## config.mk

```make
export PLATFORM = asap7
export DESIGN_NAME = pred_bram_reader
export DESIGN_NICKNAME = d
export VERILOG_FILES = /design/src/rtl/pred_bram_reader.sv
export SDC_FILE = /design/constraint.sdc
export NUM_CORES = 1
export LEC_CHECK = 0
export BUFFER_PORTS_ARGS = -buffer_cell BUFx2_ASAP7_75t_R
export CAP_MARGIN = 5
export CORE_ASPECT_RATIO = 0.7
export CORE_MARGIN = 1.2
export CORE_UTILIZATION = 55
export CORNER = BC
export DETAILED_ROUTE_END_ITERATION = 16
export PLACE_DENSITY = 0.82
export SLEW_MARGIN = 0
export SYNTH_ARGS = -nofsm -noshare
export SYNTH_HDL_FRONTEND = slang
export SYNTH_SLANG_ARGS = --single-unit
```

## constraint.sdc

```tcl
# times in ps, capacitances in fF
create_clock -name ap_clk -period 380 [get_ports ap_clk]
set_input_delay 38 -clock ap_clk [delete_from_list [all_inputs] [get_ports ap_clk]]
set_output_delay 38 -clock ap_clk [all_outputs]
set_load 1 [all_outputs]
```

## src/rtl/pred_bram_reader.sv

```systemverilog
// Streams num_preds 2-bit predictions from the prediction BRAM as LSB-first packed AXI4-Stream words.
// Define PRED_HIST_EN to add per-class saturating prediction counters on hist_counts.
module pred_bram_reader #(
  parameter int unsigned PRED_BITS      = 2,
  parameter int unsigned BRAM_ADDR_BITS = 14,
  parameter int unsigned OUT_WIDTH      = 32,
  parameter int unsigned RD_LATENCY     = 1
) (
  input  logic                      ap_clk,
  input  logic                      ap_rst_n,
  input  logic                      start,
  input  logic [BRAM_ADDR_BITS-1:0] start_addr,
  input  logic [BRAM_ADDR_BITS:0]   num_preds,
  output logic                      busy,
  output logic                      done,
  output logic [BRAM_ADDR_BITS-1:0] bram_ADDR,
  output logic                      bram_EN,
  input  logic [PRED_BITS-1:0]      bram_DATA,
  output logic [OUT_WIDTH-1:0]      out_TDATA,
  output logic                      out_TVALID,
  input  logic                      out_TREADY,
  output logic                      out_TLAST
`ifdef PRED_HIST_EN
  ,
  output logic [4*(BRAM_ADDR_BITS+1)-1:0] hist_counts
`endif
);

  localparam int unsigned PACK   = OUT_WIDTH / PRED_BITS;
  localparam int unsigned CNT_W  = BRAM_ADDR_BITS + 1;
  localparam int unsigned LANE_W = $clog2(PACK) + 1;
  localparam int unsigned SUM_W  = CNT_W + 1;

  typedef enum logic [1:0] {S_IDLE, S_READ, S_DRAIN, S_DONE} state_t;

  state_t                state_q, state_d;
  logic [CNT_W-1:0]      num_q, issued_q, returned_q;
  logic [RD_LATENCY-1:0] en_pipe_q;
  logic [RD_LATENCY:0]   en_sh_c;
  logic [OUT_WIDTH-1:0]  pack_q, pack_nxt_c;
  logic [LANE_W-1:0]     pack_cnt_q;
  logic                  pack_full_q, pack_last_q;
  logic                  accept_c, hs_c, out_free_c, rd_vld_c, ret_last_c;
  logic                  room_c, issue_c, word_done_c;

  // Issue/return bookkeeping; a read is only issued when its data is guaranteed a slot.
  always_comb begin
    accept_c    = (state_q == S_IDLE) && start;
    hs_c        = out_TVALID && out_TREADY;
    out_free_c  = !out_TVALID || out_TREADY;
    en_sh_c     = {en_pipe_q, bram_EN};
    rd_vld_c    = en_pipe_q[RD_LATENCY-1];
    ret_last_c  = rd_vld_c && ((returned_q + CNT_W'(1)) == num_q);
    room_c      = (SUM_W'(pack_cnt_q) + SUM_W'(issued_q - returned_q)) < SUM_W'(PACK);
    issue_c     = (state_q == S_READ) && (issued_q < num_q) && (room_c || out_free_c);
    pack_nxt_c  = pack_q | (OUT_WIDTH'(bram_DATA) << (PRED_BITS * 32'(pack_cnt_q)));
    word_done_c = rd_vld_c && ((pack_cnt_q == LANE_W'(PACK - 1)) || ret_last_c);
  end

  always_comb begin
    state_d = state_q;
    case (state_q)
      S_IDLE:  if (start) state_d = (num_preds == '0) ? S_DONE : S_READ;
      S_READ:  if (issue_c && ((issued_q + CNT_W'(1)) == num_q)) state_d = S_DRAIN;
      S_DRAIN: if (hs_c && out_TLAST) state_d = S_DONE;
      S_DONE:  state_d = S_IDLE;
      default: state_d = S_IDLE;
    endcase
  end

  always_ff @(posedge ap_clk or negedge ap_rst_n) begin
    if (!ap_rst_n) state_q <= S_IDLE;
    else           state_q <= state_d;
  end

  // Read issue, pack assembly and the AXIS output register.
  always_ff @(posedge ap_clk or negedge ap_rst_n) begin
    if (!ap_rst_n) begin
      busy        <= 1'b0;
      done        <= 1'b0;
      bram_ADDR   <= '0;
      bram_EN     <= 1'b0;
      out_TDATA   <= '0;
      out_TVALID  <= 1'b0;
      out_TLAST   <= 1'b0;
      num_q       <= '0;
      issued_q    <= '0;
      returned_q  <= '0;
      en_pipe_q   <= '0;
      pack_q      <= '0;
      pack_cnt_q  <= '0;
      pack_full_q <= 1'b0;
      pack_last_q <= 1'b0;
    end else begin
      busy      <= (state_d != S_IDLE);
      done      <= (state_d == S_DONE);
      en_pipe_q <= en_sh_c[RD_LATENCY-1:0];
      bram_EN   <= 1'b0;
      if (accept_c) begin
        num_q       <= num_preds;
        returned_q  <= '0;
        bram_ADDR   <= start_addr;
        bram_EN     <= (num_preds != '0);
        issued_q    <= (num_preds != '0) ? CNT_W'(1) : '0;
        pack_q      <= '0;
        pack_cnt_q  <= '0;
        pack_full_q <= 1'b0;
        pack_last_q <= 1'b0;
      end else begin
        if (issue_c) begin
          bram_EN   <= 1'b1;
          bram_ADDR <= bram_ADDR + BRAM_ADDR_BITS'(1);
          issued_q  <= issued_q + CNT_W'(1);
        end
        if (rd_vld_c) returned_q <= returned_q + CNT_W'(1);
        if (hs_c) begin
          out_TVALID <= 1'b0;
          out_TLAST  <= 1'b0;
        end
        if (pack_full_q) begin
          if (out_free_c) begin
            out_TDATA   <= pack_q;
            out_TLAST   <= pack_last_q;
            out_TVALID  <= 1'b1;
            pack_q      <= '0;
            pack_cnt_q  <= '0;
            pack_full_q <= 1'b0;
            pack_last_q <= 1'b0;
          end
        end else if (word_done_c) begin
          if (out_free_c) begin
            out_TDATA  <= pack_nxt_c;
            out_TLAST  <= ret_last_c;
            out_TVALID <= 1'b1;
            pack_q     <= '0;
            pack_cnt_q <= '0;
          end else begin
            // Output still occupied: park the finished word until the beat ahead drains.
            pack_q      <= pack_nxt_c;
            pack_cnt_q  <= pack_cnt_q + LANE_W'(1);
            pack_full_q <= 1'b1;
            pack_last_q <= ret_last_c;
          end
        end else if (rd_vld_c) begin
          pack_q     <= pack_nxt_c;
          pack_cnt_q <= pack_cnt_q + LANE_W'(1);
        end
      end
    end
  end

`ifdef PRED_HIST_EN
  // Per-class counters, cleared on each accepted start.
  always_ff @(posedge ap_clk or negedge ap_rst_n) begin
    if (!ap_rst_n) begin
      hist_counts <= '0;
    end else if (accept_c) begin
      hist_counts <= '0;
    end else if (rd_vld_c) begin
      for (int c = 0; c < 4; c++) begin
        if ((bram_DATA == PRED_BITS'(c)) && (hist_counts[c*CNT_W +: CNT_W] != {CNT_W{1'b1}}))
          hist_counts[c*CNT_W +: CNT_W] <= hist_counts[c*CNT_W +: CNT_W] + CNT_W'(1);
      end
    end
  end
`endif

endmodule

```

==> results of run 1 <==
-- area by class of cell --
cell class	instances	area, um2	area share
Multi-Input combinational cell	706	78.3	0.466
Sequential cell	138	52.3	0.311
Timing Repair Buffer	203	16.5	0.0979
Tie cell	138	6.04	0.0359
Inverter	119	5.26	0.0313
Clock buffer	20	3.95	0.0235
Clock inverter	12	2.87	0.0171
Tap cell	98	2.86	0.0170
-- power by group --
part / switching [mW] / total [mW] / internal [mW] / leakage [nW]
logic: 1.26 / 2.76 / 1.51 / 78.0
clock network: 0.271 / 0.590 / 0.320 / 4.92
registers: 0.210 / 1.04 / 0.828 / 15.8
total: 1.74 / 4.39 / 2.65 / 98.7
-- routing by layer --
metal,GRT usage,vias up
M5,0.0201,0
M2,0.280,5836
M1,-,3978
M4,0.0331,78
M6,0,0
M7,0,-
M3,0.203,915
-- cell families after synthesis --
kind of cell | Yosys count | share of synthesized area
DFF | 138 | 0.371
xor gates and xnor gates | 84 | 0.0960
AOI/OAI and AO/OA | 275 | 0.225
adders and majority gates | 11 | 0.0123
other | 1 | 0.000310
and+or+nand+nor | 335 | 0.220
buffers and inverters | 182 | 0.0747
-- layout by cell type (no fill, tap or decap), types with 27 or more instances in the layout --
master,instances
XNOR2x2,53
OA21x2,61
NOR2x1,53
AND2x2,51
OAI21x1,27
BUFx3,71
TIEHIx1,138
OR3x1,56
OA211x2,64
AND3x1,43
XOR2x2,27
NAND2x1,46
BUFx2,123
AOI21x1,39
DFFASRHQNx1,138
INVx1,116
AO21x1,45
-- sequential cells by signal (all words and copies together), names as in the netlist --
| register | count |
|---|---|
| bram_ADDR | 14 |
| bram_EN | 1 |
| busy | 1 |
| done | 1 |
| en_pipe_q | 1 |
| issued_q | 15 |
| num_q | 15 |
| out_TDATA | 32 |
| out_TLAST | 1 |
| out_TVALID | 1 |
| pack_cnt_q | 5 |
| pack_full_q | 1 |
| pack_last_q | 1 |
| pack_q | 32 |
| returned_q | 15 |
| state_q | 2 |
-- metrics by stage --
stage / setup slack, ps / instance area, um2 / setup TNS [ps] / std cells / total power [mW]
floorplan: -37.8 / 147 / -813 / 1163 / 3.28
global placement: -14.4 / 157 / -211 / 1352 / 3.66
detailed placement: -18.4 / 157 / -326 / 1352 / 3.70
CTS: -7.80 / 167 / -123 / 1425 / 4.33
global route: -23.0 / 168 / -528 / 1434 / 4.53
finish: -12.7 / 168 / -226 / 1434 / 4.39
-- worst min path at each step --
| stage | depth (start not counted) | startpoint | end |
|---|---|---|---|
| floorplan | 0 | ap_rst_n | bram_ADDR[0] |
| global placement | 1 | bram_EN | en_pipe_q |
| CTS | 3 | num_preds[5] | num_q[5] |
| global route | 3 | num_preds[6] | num_q[6] |
| detailed placement | 1 | bram_EN | en_pipe_q |
| finish | 3 | ap_rst_n | returned_q[10] |
-- what timing repair did --
item,CTS,global route
endpoints found under the setup margin,31,56
pin swaps,15,3
cloned,2,2
hold buffers,35,3
hold endpoints to repair,34,3
setup buffers,4,4
resized for setup,3,7
-- critical path, stage by stage, from the launching register on --
cell         delay (ps)
DFFASRHQNx1          48
INVx3                 9
FAx1                 44
BUFx3                19
XOR2x2               20
OR3x1                21
AO221x1              26
AOI221x1             15
OR2x2                21
OR3x1                13
AND5x1               26
AND5x2               36
OR3x1                18
BUFx6f               17
OA21x2               17
OA222x2              24
==> results list, run 1 <==
- The run finished, with violations left.
* Violated checks: negative hold slack, negative setup slack
- Async set-or-reset flop fraction in the synthesized netlist: 1.00
- In the synthesized netlist the dominant register cell turns out to be DFFASRHQNx1.
* Util after Layout: 0.666
- F_max: 2550 MHz
- Post-DRT Antenna Nets: 0
* Cell area after technology mapping: 141 um2
- The floorplan step set the die height to 15.8 um.
* Buffer levels on the longest clock path: 2
- After synthesis, the netlist uses 49 different library cells.
* Final routed DRC violation total: 0
* Final-layout worst hold slack: -2.05 ps
- WL M2: 1130 um
- In this run the static leakage power is 98.7 nW.
- The most critical setup path has its endpoint at bram_ADDR[9].
* Critical path class: register to register
- The via count of the first global-routing pass came to 9620.
* Routability congestion estimate: 0.591
* Number of hold violations in the final report: 1
- Sequential area share after synthesis: 0.371
* Library cell occupying the most area in the post-synthesis netlist: DFFASRHQNx1
- By area the synthesized netlist is led by DFFASRHQNx1 (37%), XNOR2x2 (6.0%), OA211x2 (5.3%).
* First-pass iteration count of the detailed router: 4
- Detailed routing placed a total of 1410 um of wire on M3.
* Worst Max-Slew Pin Slew: 187 ps
* Reg-to-reg startpoint: issued_q[4]
- Data arrival time at the worst-slack endpoint: 441 ps
* Final clock skew: 7.48 ps
- The core region is 252 um2.
- Clock latency on the worst-skew pair, taken at its later pin, is 65 ps.
- Hold Crit Class: primary input to asynchronous set/reset pin
* Initial Util: 0.559
- Summed over all nets, the half-perimeter wirelength after detailed placement is 2250 um.
* Headroom to the max-slew limit: 0.417
- Across the run, the number of max-cap violations was 0.
- The endpoint identified for the worst register-to-register timing path is bram_ADDR[9].
- Avg Synthesized Cell Area: 0.137 um2
* Total number of clock tree sinks: 138
- Detail-routed via count per cell: 7.54
* Warnings, synthesis: 1
- Highest metal used: M5
- Starting DRC count in detailed routing: 289
- Worst-case vdd ir drop: 8.48 mV
- Fraction of final layout cells with drive strength greater than 1: 0.419
- Detailed Route WL: 3070 um
- Global routing usage summed across all routing layers: 0.109
- Detailed routing placed a total of 462 um of wire on M4.
- In this run the worst setup path begins at issued_q[4].
- Buffers placed on the I/O ports in this run total 85.
* Clock-pin slew reported for the worst setup and hold paths after clock tree synthesis: 13 ps
- Along the worst path, the maximum fanout reaches 10.
- Total number of vias: 10800
- TritonCTS built the clock tree.
- Worst-case setup margin in the final layout: -12.7 ps
* RSZ-0062 raised after global routing: yes
- Synthesized netlist cell count: 1026
- Fillers: 1203
* Count of inserted antenna diode cells: 0
- R2r setup slk: -13 ps
* Largest net degree at the start of global routing: 86
* Remaining Overflow, GRT: 0
* TritonCTS buffer count: 17
- Average wire length per cell after detail routing: 2.14 um
- 86 I/O pins were placed.
- H-tree level count: 4
* Die Outline Area: 340 um2
* R2r worst-path depth: 15
* Type of destination of the critical path: register
- Chip width: 21.5 um
- Post-synth top cells: DFFASRHQNx1 (138), INVx1 (118), OA211x2 (64)
* Share of the cycle needed by the critical path after routing: 1.03
- Of the post-synthesis cell area, the dominant cell type holds 0.371.
* Number of setup violations in the final report: 29
- The cell sitting at the root of the clock tree is a BUFx4.
- Syn-to-layout area delta: 19.3%
- The final layout contains 1362 nets.
- Count of standard-cell rows: 49
- At the worst endpoint, the required time is 429 ps.
- Critical path startpoint category: register
* Shortest period the worst path allows: 393 ps
* Pwr dens: 26100 nW/um2
* Total of flip-flops plus latches after synthesis: 138
- Global-route wire length before repair: 4850 um
- The most common cell in the synthesized netlist is DFFASRHQNx1.
- Max Slew Vio Count: 0
Power figures use the tool's default switching activity.
==> run 2, diff against run 1 <==
Settings changed: GPL_TIMING_DRIVEN set to 0, HOLD_SLACK_MARGIN set to 6.0.
==> run 2 against run 1 <==
Hold slack better by 12 ps. Clock skew down 1.8 ps. Power up 4.8%. The flow finishes with violations (negative setup slack). Critical path type unchanged. Critical endpoint is now state_q[1]. Wire length up 7.3%. Largest cell class unchanged. Design area up 2.6%. Combinational power up 8.7%.
==> results list, run 2 (synthesized netlist as in run 1, its figures left out) <==
* Status: complete, but fails checks
- Violated checks: negative setup slack
- Global routing finished with a remaining overflow of 0.
* Chip width: 21.5 um
- Largest driver fanout on the critical path: 7
- After routing, the total negative slack on setup checks comes to -516 ps.
- The via count of the first global-routing pass is 9750.
- Sw frac: 0.385
- The area growth from synthesis to layout is 22.4%.
* Worst slack at placement: -74.7 ps
- The analysis attributes to net switching a power of 1.77 mW.
- For this configuration, the core starts out at a cell density of 0.559.
- Post-detailed-placement half-perimeter wirelength: 2370 um
* Cell Count, Final, Fillers Out: 1478
- The core region is 252 um2.
* Area of all placed cells without fillers: 172 um2
- Fraction of power consumed by combinational cells: 0.651
- Starting DRC count in detailed routing: 284
- Total number of vias: 11100
- In the detailed route, the total length drawn on M4 is 507 um.
* WL M2: 1230 um
* Number of setup violations in the final report: 49
- Setup repair after global routing could not meet its margin everywhere.
* Detailed Route WL: 3290 um
- Post-DRT Antenna Nets: 0
- The critical path starts at issued_q[4].
- On the final layout, the worst hold slack is 9.78 ps.
* Routability congestion estimate: 0.590
- In the final design database the tool counted 1406 nets.
- For the worst setup path, the data arrival time is 452 ps.
- Total number of clock tree sinks: 138
- On the critical path, the stage with the largest delay is an instance of FAx1.
- In this run the number of H-tree levels came out at 4.
* CP Data Required Time: 427 ps
- Count of inserted antenna diode cells: 0
* Critical Path, Cell by Cell: INVx4 > FAx1 > XOR2x2 > OR3x1 > AO221x1 > AND2x2 > OAI21x1 > XNOR2x2 > AND5x1 > AND5x2 > NOR2x2 > BUFx6f > OR5x1 > NAND3x1
* Detail-routed via count per cell: 7.53
* CTS tree: built
- After detailed placement, the total cell area comes to 157 um2.
- Hold Crit Class: primary input to register
- Count of standard-cell rows: 49
- Across every metal layer, demand over resource in global routing totals 0.116.
* Reg-to-reg startpoint: issued_q[4]
- The first global-routing pass estimated 5040 um of wire.
- Of the cells placed in the final design, the portion with a size suffix greater than 1 is 0.439.
- The layout has 1187 filler cells.
* Placed Cells incl. Taps: 1348
* Number of input and output port buffers inserted: 85
- P_leak: 105 nW
- Root buffer selected by CTS: BUFx4
- At the later pin of the worst-skew pair, clock insertion delay measures 64 ps.
- The worst setup path is launched from a register.
* Int Pwr: 2.83 mW
- Clock-pin slew reported for the worst setup and hold paths after clock tree synthesis: 12 ps
- For this run, design rule violations remaining after detail routing come to 0.
* Type of destination of the critical path: register
* Slowest Stage Delay on Critical Path: 53 ps
- Routed length on M3: 1490 um
- The first TritonRoute pass finished after 4 iterations.
* TritonCTS buffer count: 17
- For this design the ratio of total power to cell area is 26700 nW/um2.
- Number of hold violations in the final report: 0
* Die outline height: 15.8 um
- Leaving out fill and tap cells, the most frequent cell in the layout is BUFx2.
* Average wire length per cell after detail routing: 2.23 um
- Top Registers: out_TDATA: 32 flops, pack_q: 32 flops
- Share of the cycle needed by the critical path after routing: 1.06
- Of the total power, the clock network draws 0.128.
- Entering global routing, the biggest net connects 58 pins.
- The completed layout was analyzed and its total power is 4.60 mW.
- The clock passes through at most 2 buffers.
- For the finished layout, the period the worst path requires is 404 ps.
- The floorplan step defined a die boundary enclosing 340 um2.
* Worst-case vdd ir drop: 8.01 mV
- Source of the worst hold timing path: start_addr[13]
- By startpoint and endpoint, the worst setup path is classified as register to register.
* Util after Layout: 0.684
- Fraction of power consumed by sequential logic: 0.221
- For this run, the top clock speed supported by timing is 2470 MHz.
- Max_cap viols: 0
- For the pin with the worst max-slew slack, the measured transition is 153 ps.
* Leading cell types in the layout, fill and taps excluded: BUFx2 (167), DFFASRHQNx1 (138), TIEHIx1 (138)
- Final clock skew: 5.71 ps
* Worst-case setup margin in the final layout: -24.2 ps
- Total I/O pin count: 86
- The final count of pins violating max slew is 0.
* Headroom to the max-slew limit: 0.521
-- run 2: changes by cell type in the layout (fill, tap and decap cells not counted), moves of 2 or more --
cell and delta:
CKINVDCx6p67 -5, BUFx12 +2, BUFx12f +4, BUFx3 -25, BUFx2 +44, BUFx6f +20
INVx5 -2, BUFx16f +2, INVx4 +2
-- run 2: path summary, 6_finish.rpt --
kind | slack (ps) | cells after the start | to
max in group asynchronous | 283 | 4 | bram_ADDR[3]
worst max register to register | -24 | 14 | state_q[1]
worst min-delay path | 10 | 3 | bram_ADDR[13]
worst max-delay path | -24 | 14 | state_q[1]
worst min register to register | 37 | 1 | en_pipe_q
min in group asynchronous | 14 | 3 | returned_q[9]
-- run 2: repair_timing --
item / CTS / global route
hold endpoints to repair: 73 / 0
pin swaps: 26 / 40
setup buffers: 31 / 17
endpoints found under the setup margin: 32 / 95
hold buffers: 43 / 0
resized for setup: 18 / 34
cloned: 4 / 6
-- run 2: worst max-delay path: cells and delay by family (launching register included) --
family          cells  cell delay (ps)
simple gates        7              166
fa+ha+maj           1               53
flops               1               50
xor+xnor            2               49
compound gates      2               36
buf+inv             2               29
-- run 2: power groups by stage --
stage / combinational (mW) / sequential, mW / clock [mW]
6_report: 3.00 / 1.02 / 0.587
5_1_grt: 3.10 / 1.03 / 0.606
4_1_cts: 2.90 / 1.01 / 0.587
3_5_place_dp: 2.62 / 1.03 / 0
3_3_place_gp: 2.59 / 1.03 / 0
2_1_floorplan: 2.28 / 1.00 / 0
-- run 2: area by class of cell --
class                   count  area, um2  share of cell area
clock inverters             7      0.831             0.00482
flip-flops and latches    138       52.3               0.303
tie cells                 138       6.04              0.0350
plain buffers              60       5.86              0.0340
well taps                  98       2.86              0.0166
inverters                 119       5.29              0.0307
multi-input cells         705       78.2               0.454
repair buffers            188       16.3              0.0945
clock buffers              25       4.74              0.0275
-- run 2: layer usage --
layer	vias to the layer above	share of wire	GRT usage
M1	4067	-	-
M2	6039	0.37	0.297
M3	944	0.45	0.214
M4	78	0.15	0.0407
M5	0	0.019	0.0213
M6	0	0	0
M7	-	0	0
==> run 3, diff against run 2 <==
Settings changed: ABC_AREA set to 1, CORE_UTILIZATION 55 to 56, PLACE_DENSITY 0.82 to 0.83.
==> run 3 against run 2 <==
Largest power group unchanged. Wire length rose by 3.7%. Clock power fell by 7.3%. Cell count up 13%. Largest cell class unchanged. Global-route usage shrank 0.41 points. Sequential share of layout area fell by 2.4 points. Power rose by 5.0%. Worst setup slack gained 20 ps. Sequential cell count unchanged. Die area increased by 9.2%. Register-to-register slack better by 20 ps. The flow still finishes with violations (negative setup slack).
==> results list, run 3 <==
* Status: complete, but fails checks
- Violated checks: negative setup slack
* Final routed DRC violation total: 0
- Share of the cycle needed by the critical path after routing: 1.01
* Worst-case vdd ir drop: 10.3 mV
- The worst register-to-register path begins at returned_q[3].
* Cell area after technology mapping: 159 um2
- Fraction of final layout cells with drive strength greater than 1: 0.325
- Synthesized netlist cell count: 1230
- The worst register-to-register path has a depth of 20.
* Library cell occupying the most area in the post-synthesis netlist: DFFASRHQNx1
* Later-pin clock latency in the skew report: 64 ps
- Total I/O pin count: 86
- Synth top area cells: DFFASRHQNx1 (33%), NOR2x1 (8.2%), OAI21x1 (7.6%)
- Min-Delay Path Depth: 4
- Leading cell types in the layout, fill and taps excluded: INVx1 (196), BUFx2 (160), NOR2x1 (147)
- Largest net degree at the start of global routing: 62
- The commonest cells after synthesis are INVx1 (202), NOR2x1 (148), DFFASRHQNx1 (138).
- R2r setup slk: -4 ps
* Die Outline Area: 371 um2
- CP Data Required Time: 429 ps
- Global-route wire length before repair: 5320 um
- The worst register-to-register path ends at bram_ADDR[13].
- Critical path startpoint category: register
- Among cell families on the critical path, the largest total delay comes from simple AND/OR/NAND/NOR gates.
- CTS built an H-tree with a depth of 4.
* Total Nets Final: 1598
* Most numerous cell in the Yosys netlist: INVx1
* Avg Synthesized Cell Area: 0.129 um2
- Post-detailed-placement half-perimeter wirelength: 2600 um
- Most common cell after layout, fill and taps aside: INVx1
- Core Region: 276 um2
- Setup slack on the critical path of the routed design comes to -3.68 ps.
* Global routing usage summed across all routing layers: 0.112
* Critical path class: register to register
- Max-cap violations in this run came to 0.
- The first routing iteration left 254 violations.
- The analysis attributes to cell leakage a power of 110 nW.
- On the critical path, the stage with the largest delay is an instance of DFFASRHQNx1.
* Most instantiated flip-flop cell in the synthesis netlist: DFFASRHQNx1
- Clock-pin slew reported for the worst setup and hold paths after clock tree synthesis: 12 ps
* Shortest period the worst path allows: 384 ps
- For the pin with the worst max-slew slack, the measured transition is 91.9 ps.
- For the worst setup path, the data arrival time is 432 ps.
- Total number of clock tree sinks: 138
* Final clock skew: 4.64 ps
* Worst slack at placement: -48.6 ps
- The number of clock buffers added by TritonCTS is 17.
- The die is 22.5 um wide.
- 0 antenna diodes ended up in the layout.
* Root buffer selected by CTS: BUFx4
* Top Registers: out_TDATA: 32 flops, pack_q: 32 flops
* Largest driver fanout on the critical path: 10
- Sequential area share after synthesis: 0.330
* Average wire length per cell after detail routing: 2.04 um
* Buffer levels on the longest clock path: 2
* Bufs and invs on worst path: 3
- At the end of routability-driven placement, the weighted congestion stood at 0.579.
* Post-DP Area: 175 um2
* Critical Path, Cell by Cell: BUFx6f > INVx8 > FAx1 > XOR2x2 > OAI21x1 > NOR2x1 > NAND2x1 > AND2x2 > NOR2x1 > NOR2x1 > XOR2x2 > NAND2x1 > NOR2x1 > NAND3x1 > OAI21x1 > NAND2x2 > NAND2x2 > BUFx6f > NAND2x1 > NAND2x1
- First-pass iteration count of the detailed router: 5
* Share of the synthesized area in the top cell type: 0.330
- Hold Crit Class: primary input to register
* End point of the worst hold path: out_TVALID
- CTS tree: built
* Source of the worst hold timing path: out_TREADY
* RSZ-0062 raised after global routing: yes
- Total number of vias: 11900
* Type of destination of the critical path: register
- For this configuration, the core starts out at a cell density of 0.575.
- The die is 16.5 um tall.
- Of all flip-flops after synthesis, the portion carrying an async set or reset was 1.00.
* Area of all placed cells without fillers: 187 um2
- Final-layout worst hold slack: 9.43 ps
- In this design, the stage delay of the slowest critical-path cell is 43 ps.
* Syn-to-layout area delta: 18.1%
- Row generation in the floorplan step produced 51 rows.
- Headroom to the max-slew limit: 0.713
- Buffers placed on the I/O ports in this run total 85.
- The routed design has 3420 um of wire.
- Number of hold violations in the final report: 0
- Power after layout: 4.83 mW
- Setup violations remaining at the end of the flow were counted as 25.
- For this run, the number of Yosys warnings is 1.
* Cell variety after synth: 44
- Once detail routing completed, the nets flagged for antenna violations numbered 0.
- Power spread over the standard cell area amounts to 25800 nW/um2.
- Max Slew Vio Count: 0
* F_max: 2610 MHz
- The via count of the first global-routing pass came to 10400.
- In this run, synthesis produced a sequential element count of 138.
- Detail-routed via count per cell: 7.08
- Remaining Overflow, GRT: 0
-- run 3: cell count changes after synthesis, moves of 17 or more --
cell / delta
OAI21x1: +76
OA211x2: -62
OR2x2: -20
XOR2x2: +41
NOR2x1: +94
OR3x1: -55
XNOR2x2: -39
NAND3x1: +17
AND3x1: -21
NAND2x1: +77
INVx1: +84
OA21x2: +17
-- run 3: logic make-up (layout without fill, tap and decap cells) --
family,count (synthesis),count (layout),synth area share
other,1,138,0.000276
AO/OA/AOI/OAI,306,306,0.211
XOR/XNOR,84,84,0.0851
AND/OR/NAND/NOR,420,420,0.261
adder cells (fa/ha/maj),8,8,0.00845
buffers and inverters,273,477,0.104
flip-flops,138,138,0.330
-- run 3: worst min-delay path: stages --
cell and delay (ps):
BUFx2 11, BUFx2 16, NAND2x1 6, AO21x1 14
-- run 3: worst max path at each step --
stage / to / slack, ps / start / depth (start not counted)
floorplan: bram_ADDR[6] / -5 / returned_q[3] / 19
global placement: bram_ADDR[3] / -46 / pack_cnt_q[1] / 17
detailed placement: bram_ADDR[0] / -49 / pack_cnt_q[1] / 17
CTS: issued_q[10] / -0.9 / returned_q[3] / 19
global route: bram_ADDR[13] / -18 / returned_q[3] / 20
finish: bram_ADDR[13] / -4 / returned_q[3] / 20
-- run 3: report_power, final --
group	internal, mW	total [mW]	switching, mW
clock	0.308	0.544	0.236
sequential	0.787	0.936	0.149
combinational	1.54	3.35	1.81
-- run 3: cell type report --
class                   instances  area, um2
plain buffers                  59       7.07
clock buffers                  22       4.05
clock inverters                 9      0.773
fillers                      1375       88.5
inverters                     213       9.72
multi-input cells             818       90.2
flip-flops and latches        138       52.3
well taps                     102       2.97
tie cells                     138       6.04
repair buffers                174       14.2
-- run 3: timing repair --
item | in CTS | in global routing
setup buffers | 23 | 25
hold endpoints to repair | 45 | 1
pin swaps | 11 | 10
hold buffers | 38 | 1
gates resized for setup | 10 | 8
setup endpoints to repair | 93 | 92
-- run 3: layer usage --
metal	vias up	track usage	wire (um)
M7	-	0	0
M6	0	0	0
M5	0	0.0173	47
M4	70	0.0407	537
M3	901	0.203	1520
M2	6461	0.289	1310
M1	4420	-	-
-- run 3: metrics by stage --
| stage | utilization | setup TNS [ps] | cells |
|---|---|---|---|
| 6_report | 0.679 | -56.4 | 1673 |
| 5_1_grt | 0.679 | -463 | 1673 |
| 4_1_cts | 0.670 | -1.37 | 1648 |
| 3_5_place_dp | 0.633 | -1530 | 1556 |
| 3_3_place_gp | 0.631 | -1242 | 1554 |
| 2_1_floorplan | - | -41.4 | 1367 |
